$ cat src/rtl/serializer8_pkg.sv
// Shared definitions for the 8-bit serializer: state enum, widths and
// helpers for the start/end positions of the bit index.
package serializer8_pkg;

    localparam int WORD_W = 8;
    localparam int SEL_W  = 3;

    typedef enum logic {
        IDLE  = 1'b0,
        SHIFT = 1'b1
    } state_t;

    // Index of the first bit sent for the chosen bit order.
    function automatic logic [SEL_W-1:0] sel_start(input bit msb_first);
        return msb_first ? SEL_W'(WORD_W - 1) : '0;
    endfunction

    // Index of the last data bit sent for the chosen bit order.
    function automatic logic [SEL_W-1:0] sel_end(input bit msb_first);
        return msb_first ? '0 : SEL_W'(WORD_W - 1);
    endfunction

endpackage

$ cat src/rtl/serializer8_if.sv
// Bus bundle between a word producer / bit consumer (master) and the
// serializer (slave).
//
// Handshake rules: a word moves when load_valid and load_ready are both 1
// at a rising edge; a bit moves when ser_valid and ser_ready are both 1 at
// a rising edge. load_valid/load_data may change freely while load_ready
// is 0, nothing is captured then. ser_out/sel/ser_last stay stable while
// ser_valid is 1 and ser_ready is 0.
interface serializer8_if;
    import serializer8_pkg::*;

    logic              load_valid;
    logic [WORD_W-1:0] load_data;
    logic              load_ready;
    logic              ser_ready;
    logic              ser_valid;
    logic              ser_out;
    logic              ser_last;
    logic [SEL_W-1:0]  sel;
    logic              busy;

    modport master (
        output load_valid, load_data, ser_ready,
        input  load_ready, ser_valid, ser_out, ser_last, sel, busy
    );

    modport slave (
        input  load_valid, load_data, ser_ready,
        output load_ready, ser_valid, ser_out, ser_last, sel, busy
    );

endinterface

$ cat src/rtl/serializer8_sel_counter.sv
// Bit index counter for the serializer: restarts at the order-dependent
// start index and steps up (LSB first) or down (MSB first).
module sel_counter
    import serializer8_pkg::*;
#(
    parameter bit MSB_FIRST = 1'b0
) (
    input  logic             clk,
    input  logic             rst,
    input  logic             i_restart,
    input  logic             i_step,
    output logic [SEL_W-1:0] o_sel,
    output logic             o_at_end
);

    localparam logic [SEL_W-1:0] START_SEL = sel_start(MSB_FIRST);
    localparam logic [SEL_W-1:0] END_SEL   = sel_end(MSB_FIRST);

    logic [SEL_W-1:0] r_sel;

    // Index register: reset and restart win over stepping.
    always_ff @(posedge clk) begin
        if (rst || i_restart) begin
            r_sel <= START_SEL;
        end else if (i_step) begin
            r_sel <= MSB_FIRST ? (r_sel - SEL_W'(1)) : (r_sel + SEL_W'(1));
        end
    end

    assign o_sel    = r_sel;
    assign o_at_end = (r_sel == END_SEL);

endmodule

$ cat src/rtl/serializer8.sv
// 8-bit parallel-to-serial converter with valid/ready on both sides.
// Optional macro SERIALIZER8_PARITY_EN appends an even-parity bit after the
// last data bit; without it words are exactly 8 bits.
module serializer8
    import serializer8_pkg::*;
#(
    parameter bit   MSB_FIRST  = 1'b0,
    parameter logic IDLE_LEVEL = 1'b0
) (
    input  logic           clk,
    input  logic           rst,
    serializer8_if.slave   bus
);

    state_t            r_state;
    state_t            w_state_nxt;
    logic [WORD_W-1:0] r_data;

    logic             w_valid;
    logic             w_accept;
    logic             w_last;
    logic             w_word_done;
    logic             w_load_ready;
    logic             w_load;
    logic             w_restart;
    logic             w_step;
    logic             w_at_end;
    logic             w_ser_bit;
    logic [SEL_W-1:0] w_sel;

    assign w_valid  = (r_state == SHIFT);
    assign w_accept = w_valid & bus.ser_ready;

`ifdef SERIALIZER8_PARITY_EN
    logic r_par_phase;

    // Parity phase: entered when the last data bit is consumed, left when
    // the parity bit itself is consumed or the word is abandoned.
    always_ff @(posedge clk) begin
        if (rst || w_restart) begin
            r_par_phase <= 1'b0;
        end else if (w_accept && w_at_end) begin
            r_par_phase <= 1'b1;
        end
    end

    assign w_last    = w_valid & r_par_phase;
    assign w_ser_bit = r_par_phase ? (^r_data) : r_data[w_sel];
`else
    assign w_last    = w_valid & w_at_end;
    assign w_ser_bit = r_data[w_sel];
`endif

    assign w_word_done = w_accept & w_last;
    assign w_load      = bus.load_valid & w_load_ready;
    assign w_restart   = w_word_done | w_load;
    // Hold at the last data index so the parity bit (if any) reports it.
    assign w_step      = w_accept & ~w_at_end;

    // State register; reset abandons any word in flight.
    always_ff @(posedge clk) begin
        if (rst) begin
            r_state <= IDLE;
        end else begin
            r_state <= w_state_nxt;
        end
    end

    // Next state and load acceptance; a load on the final bit keeps SHIFT.
    always_comb begin
        w_state_nxt  = r_state;
        w_load_ready = 1'b0;
        case (r_state)
            IDLE: begin
                w_load_ready = 1'b1;
                if (bus.load_valid) begin
                    w_state_nxt = SHIFT;
                end
            end
            SHIFT: begin
                w_load_ready = w_word_done;
                if (w_word_done && !bus.load_valid) begin
                    w_state_nxt = IDLE;
                end
            end
            default: w_state_nxt = IDLE;
        endcase
    end

    // Word register: captured only on an accepted load.
    always_ff @(posedge clk) begin
        if (rst) begin
            r_data <= '0;
        end else if (w_load) begin
            r_data <= bus.load_data;
        end
    end

    sel_counter #(
        .MSB_FIRST (MSB_FIRST)
    ) u_sel_counter (
        .clk       (clk),
        .rst       (rst),
        .i_restart (w_restart),
        .i_step    (w_step),
        .o_sel     (w_sel),
        .o_at_end  (w_at_end)
    );

    assign bus.load_ready = w_load_ready;
    assign bus.ser_valid  = w_valid;
    assign bus.ser_out    = w_valid ? w_ser_bit : IDLE_LEVEL;
    assign bus.ser_last   = w_last;
    assign bus.sel        = w_sel;
    assign bus.busy       = w_valid;

endmodule
$ cat src/flat_wrapper.sv
// flat-port wrapper written by rule: the top's interface ports become plain ports
module serializer8_flat import serializer8_pkg::*;
#(
    parameter bit   MSB_FIRST  = 1'b0,
    parameter logic IDLE_LEVEL = 1'b0
)
  (clk, rst, bus_load_valid, bus_load_data, bus_ser_ready, bus_load_ready, bus_ser_valid, bus_ser_out, bus_ser_last, bus_sel, bus_busy);
  serializer8_if bus_i ();
  input  logic clk;
  input  logic rst;
  input wire logic [$bits(bus_i.load_valid)-1:0] bus_load_valid;
  input wire logic [$bits(bus_i.load_data)-1:0] bus_load_data;
  input wire logic [$bits(bus_i.ser_ready)-1:0] bus_ser_ready;
  output wire logic [$bits(bus_i.load_ready)-1:0] bus_load_ready;
  output wire logic [$bits(bus_i.ser_valid)-1:0] bus_ser_valid;
  output wire logic [$bits(bus_i.ser_out)-1:0] bus_ser_out;
  output wire logic [$bits(bus_i.ser_last)-1:0] bus_ser_last;
  output wire logic [$bits(bus_i.sel)-1:0] bus_sel;
  output wire logic [$bits(bus_i.busy)-1:0] bus_busy;
  assign bus_i.load_valid = bus_load_valid;
  assign bus_i.load_data = bus_load_data;
  assign bus_i.ser_ready = bus_ser_ready;
  assign bus_load_ready = bus_i.load_ready;
  assign bus_ser_valid = bus_i.ser_valid;
  assign bus_ser_out = bus_i.ser_out;
  assign bus_ser_last = bus_i.ser_last;
  assign bus_sel = bus_i.sel;
  assign bus_busy = bus_i.busy;
  serializer8 #(.MSB_FIRST(MSB_FIRST), .IDLE_LEVEL(IDLE_LEVEL)) u_core (.clk(clk), .rst(rst), .bus(bus_i));
endmodule
$ cat config.mk
export PLATFORM = ihp-sg13g2
export DESIGN_NAME = serializer8_flat
export DESIGN_NICKNAME = d
export VERILOG_FILES = /design/src/rtl/serializer8_pkg.sv /design/src/rtl/serializer8_if.sv /design/src/rtl/serializer8_sel_counter.sv /design/src/rtl/serializer8.sv /design/src/flat_wrapper.sv
export SDC_FILE = /design/constraint.sdc
export NUM_CORES = 1
export LEC_CHECK = 0
export BUFFER_PORTS_ARGS = -buffer_cell sg13g2_buf_2
export CAP_MARGIN = 5
export CORE_AREA = 35 35 98 101
export DETAILED_ROUTE_END_ITERATION = 16
export DIE_AREA = 0 0 133 136
export PLACE_DENSITY_LB_ADDON = 0.15
export REMOVE_ABC_BUFFERS = 1
export SYNTH_ARGS = -nofsm -noshare
export SYNTH_HDL_FRONTEND = slang
export SYNTH_SLANG_ARGS = --single-unit
$ cat constraint.sdc
create_clock -name clk -period 1 [get_ports clk]
set_input_delay 0.05 -clock clk [delete_from_list [all_inputs] [get_ports clk]]
set_output_delay 0.05 -clock clk [all_outputs]
set_load 0.02 [all_outputs]
Word level (Yosys, flattened, before mapping)
Cells that the tools add are included.
{ "word_totals": {"output_inout_bits": 8, "rom_bits": 0, "elab_cells": 24, "input_bits": 12, "ff_bits": 12, "n_memories": 0, "latchBits": 0, "ram_bits": 0} }
{ "classes": {"shifts": 0, "eq_ne": 1, "mux": 7, "n_div": 0, "multipliers": 0, "magnitude_cmp": 1, "n_bitwise": 8, "n_reduce_logical": 3, "n_addsub": 1} }
{ "ops": {"columns": ["operator", "count"], "rows": [
  ["1-bit bitwise AND", 5],
  ["3-bit by 4-bit < comparator with 1-bit output, second input constant", 1],
  ["1-bit 2-to-1 mux", 4],
  ["1-bit case mux with 2 select lines", 2],
  ["3-bit by 1-bit adder with 3-bit output, second input constant", 1],
  ["1-bit binary-select mux with 3-bit select", 1],
  ["3-bit == test, second input constant", 1],
  ["1-bit NOT", 2],
  ["1-bit logical AND", 1],
  ["1-bit logical NOT", 1],
  ["1-bit logical OR", 1],
  ["1-bit OR", 1]
]} }

Depth between registers and ports, before layout
{ "depth": {"ltp_word": 7, "depth_mapped": 6, "depth_no_buf": 4} }

Hierarchy
Synthesis repeated with hierarchy kept, for this count alone.
{ "hier_totals": {"cells_unflattened": 70, "hier_area_um2": 1144.9} }
{ "by_module_without_submodules": {"columns": ["module", "n_inst", "cells_each", "area_each_um2", "seq_area_each_um2"], "rows": [
  ["serializer8", 1, 57, 883.6, 440.9],
  ["sel_counter", 1, 13, 261.3, 147.0]
]} }

Least setup slack after synthesis
Ideal clock, no wire load.
{ "synth_timing": {"kind": "reg-to-reg", "startpoint": "register u_core.u_sel_counter.r_sel[0], in the netlist u_core.u_sel_counter.o_sel[0]", "endpoint": "register u_core.r_data[0]", "arrival_ps": 878, "required_time_ps": 870, "path_buffers": 2, "setup_time_ps": 130, "path_slack_ps": -9, "stages_incl_launch_ff": 7, "period_less_slack_ps": 1009, "path_cell_list": "dfrbpq_1 > buf_16 > nand4_1 > a21o_1 > buf_4 > nand2_2 > a21oi_2"} }
{ "synth_between": {"elab_chain_cells": 5} }
{ "synth_rtl": {"columns": ["item", "line_no", "rtl"], "rows": [
  ["from (decl)", "serializer8_sel_counter.sv:19", "logic [SEL_W-1:0] r_sel;"],
  ["from (signal assigned)", "serializer8_sel_counter.sv:26", "r_sel <= MSB_FIRST ? (r_sel - SEL_W'(1)) : (r_sel + SEL_W'(1));"],
  ["3-bit == test", "serializer8_sel_counter.sv:31", "assign o_at_end = (r_sel == END_SEL);"],
  ["1-bit bitwise AND", "serializer8.sv:50", "assign w_last = w_valid & w_at_end;"],
  ["1-bit bitwise AND", "serializer8.sv:54", "assign w_word_done = w_accept & w_last;"],
  ["1-bit case mux with 2 select lines", "serializer8.sv:73", "case (r_state)"],
  ["1-bit bitwise AND", "serializer8.sv:55", "assign w_load = bus.load_valid & w_load_ready;"],
  ["to (signal assigned)", "serializer8.sv:95", "r_data <= bus.load_data;"],
  ["to (decl)", "serializer8.sv:17", "logic [WORD_W-1:0] r_data;"]
]} }
Every way passes these cells.
A chain may end at the register's enable or synchronous reset.

Final worst setup path
{ "layout_timing": {"startpoint": "register u_core.u_sel_counter.r_sel[0], in the netlist u_core.u_sel_counter.o_sel[0]", "endpoint": "output port bus_ser_out"} }
{ "layout_between": {"elab_chain_cells": 3} }
{ "layout_rtl": {"columns": ["item", "line_no", "rtl"], "rows": [
  ["1-bit binary-select mux with 3-bit select", "serializer8.sv:51", "assign w_ser_bit = r_data[w_sel];"],
  ["1-bit 2-to-1 mux (implied by the code)", "serializer8.sv:51", null],
  ["1-bit 2-to-1 mux", "serializer8.sv:112", "assign bus.ser_out = w_valid ? w_ser_bit : IDLE_LEVEL;"],
  ["to (decl)", "flat_wrapper.sv:16", "output wire logic [$bits(bus_i.ser_out)-1:0] bus_ser_out;"]
]} }
Every way passes these cells. The select of a mux whose other input is x is not followed.

==> summary.md <==
| Metric | Value |
|---|---|
| Outcome | complete, no violations |
| Ports | 20 |
| Placed Cells | 102 |
| Worst reg2reg path depth | 4 |
| Drt via density | 5.302 |
| Final Setup Violations | 0 |
| DIE AREA | 18090 um2 |
| Total number of vias | 562 |
| Max Slew Vio Count | 0 |
| Chip Height | 136 um |
| Final Skew | 0.003364 ns |
| First-pass GRT wire length | 3866 um |
| Max-fanout violation count | 0 |
| Drc violations | 0 |
| CP Capture Type | output port |
| Sequential share of the synthesized area | 46.69% |
| Finished Layout Cells | 106 |
| Pre-CTS setup slack | 0.07452 ns |
| Clock transition at path regs | 0.06 ns |
| Slew margin rel. | 91.67% |
| IR drop worst, VDD | 5.131 mV |
| Cells along the critical path | buf_8, mux4_1, nand2_1, a21oi_1, buf_2 |
| Crit path largest cell delay | 0.20 ns |
| GRT Util Overall | 2.026% |
| Inserted Clock Buffers | 3 |
| Cell family with most CP delay | flip-flops |
| Crit path DAT | 0.91 ns |
| Area Growth Syn to Fin | 24.21% |
| DR pass1 iterations | 4 |
| Setup ws final | 0.04265 ns |
| GR Overflow Total | 0 |
| Max frequency | 1045 MHz |
| H-tree depth | 1 |
| Clock Sinks | 12 |
| Worst path required time | 0.95 ns |
| Crit share post-route | 95.73% |
| CTS tree | built |
| Synth cell types | 20 |
| Syn_area_per_cell | 17.74 um2 |
| RR Startpoint | u_core.u_sel_counter.o_sel[1]$_SDFFE_PP0P_ |
| Pin count of the biggest net entering global routing | 9 |
| Worst Path Max Fanout | 7 |
| Root buffer cell | buf_2 |
| Routed WL per cell | 24.58 um |
| Input/output buffers | 19 |
| Initial antenna violation count | 0 |
| Placer Congestion | 0.5006 |
| Worst-Margin Slew | 0.2089 ns |
| YS warnings | 1 |
| Max-cap violations | 0 |
| Worst hold path type | in2reg |
| Die width | 133 um |
| Most common cell after layout, fill and taps aside | buf_2 |
| Worst path bufs/invs | 2 |
| Levels on crit path | 5 |
| #FFs+latches synth | 12 |
| Critical path class | reg2out |
| Leakage power | 145.2 nW |
| Detailed Route Iter0 Violations | 16 |
| Initial Util | 33.11% |
| Tap cells | 0 |
| FF-to-FF setup slack | 0.08 ns |
| RSZ-0062 raised after global routing | true |
| Slowest CP cell | dfrbpq_2 |
| Crit path capture | bus_ser_out |
| Critical R2R Capture | u_core.r_data[0]$_SDFFE_PP0P_ |
| Final nets | 120 |
| Crit path launch | u_core.u_sel_counter.o_sel[0]$_SDFFE_PP0P_ |
| Clock Path Buffers | 2 |
| Startpoint types | flop |
| Endpoints failing hold | 0 |
| Total routed wirelength | 2605 um |
| Vias in the first global route | 572 |
| Commonest non-fill, non-tap cells in the layout | 23 x buf_2, 12 x nand2_1, 12 x tiehi |
| Rows | 16 |
| Core Area | 3803 um2 |
| Pwr Density | 604.0 nW/um2 |
| Final min period | 0.9573 ns |
| Post-Syn Instances | 71 |
| Remaining antenna violation count | 0 |
| Fraction of layout cells with a size suffix above 1 | 43.40% |
| Clock latency on the worst-skew pair | 0.16 ns |
| Post-Syn Area | 1259 um2 |
| N_diodes | 0 |
| Detailed Place HPWL | 2194 um |
==> cell families (layout without fill, tap and decap cells) <==
| logic type | count (synthesis) | count (layout) | share of synthesized area (%) |
|---|---|---|---|
| compound gates | 18 | 18 | 17.58 |
| simple gates | 29 | 29 | 20.89 |
| flops | 12 | 12 | 46.69 |
| mux | 2 | 2 | 6.052 |
| other cells | 1 | 12 | 0.5764 |
| buf+inv | 9 | 33 | 8.213 |
==> worst reg2reg max path, stage by stage, from the launching register on <==
cell and delay (ns):
dfrbpq_2 0.21, nand4_1 0.20, a21o_2 0.27, nand2_2 0.06, a21oi_2 0.06
==> flip-flops by register name, indices dropped and copies added (netlist names) <==
register,flops
u_core.u_sel_counter.o_sel,3
u_core.r_data,8
u_core.bus.busy,1
==> through the flow <==
stage          setup TNS [ns]  util (%)  total power, mW  hold WS [ns]  area [um2]
2_1_floorplan         -0.2762         -           0.7480       0.09990        1257
3_3_place_gp                0     38.74           0.7940        0.2256        1473
3_5_place_dp                0     38.74           0.7955        0.2265        1473
4_1_cts                     0     39.84           0.9466       0.04191        1515
5_1_grt              -0.02193     41.13           0.9820       0.03433        1564
6_report                    0     41.13           0.9447       0.04609        1564
==> synthesized netlist by cell type (all sizes together) <==
library cell / instances / share of area, %
a21o: 1 / 1.0
a21oi: 14 / 14
a221oi: 1 / 1.2
and4: 1 / 1.2
buf: 5 / 6.5
dfrbpq: 12 / 47
inv: 4 / 1.7
mux4: 2 / 6.1
nand2: 20 / 14
nand3: 1 / 0.72
nand3b: 1 / 1.0
nand4: 2 / 1.7
nor2: 3 / 1.7
o21ai: 2 / 1.4
or2: 1 / 0.72
tiehi: 1 / 0.58
==> power breakdown <==
| part | switching (mW) | internal, mW | total (mW) |
|---|---|---|---|
| Combinational | 0.0606 | 0.0510 | 0.112 |
| Clock | 0.0915 | 0.0600 | 0.152 |
| Sequential | 0.0107 | 0.671 | 0.681 |
==> area by class of cell <==
cell class                      instances  area (um2)
Sequential cell                        12       591.5
Timing Repair Buffer                   26       274.0
Tie cell                               12       87.09
Multi-Input combinational cell         49       562.5
Fill cell                             246        2239
Inverter                                4       21.77
Clock buffer                            3       27.22
==> worst min-delay path by stage <==
stage	from	end	slack, ns	cells past startpoint
CTS	rst	u_core.r_data[3]$_SDFFE_PP0P_	0.04	2
finish	rst	u_core.r_data[3]$_SDFFE_PP0P_	0.05	2
global route	bus_load_data[4]	u_core.r_data[4]$_SDFFE_PP0P_	0.03	3
floorplan	rst	u_core.r_data[0]$_SDFFE_PP0P_	0.1	1
detailed placement	rst	u_core.r_data[3]$_SDFFE_PP0P_	0.23	2
global placement	bus_load_data[1]	u_core.r_data[1]$_SDFFE_PP0P_	0.23	3
==> layer usage <==
metal	GRT usage, %	routed length [um]	up-vias
Metal4	0	31	0
Metal5	0	0	-
Metal1	-	-	312
Metal3	3.733	1390	9
Metal2	4.437	1182	241
==> repair_timing <==
action / 4_1_cts / 5_1_grt
cloned: 0 / 0
hold buffers: 0 / 0
pin swaps: 0 / 1
setup endpoints to repair: 1 / 9
setup buffers: 0 / 1
gates resized for setup: 4 / 6
No activity file was read; power rests on OpenSTA's default activity.
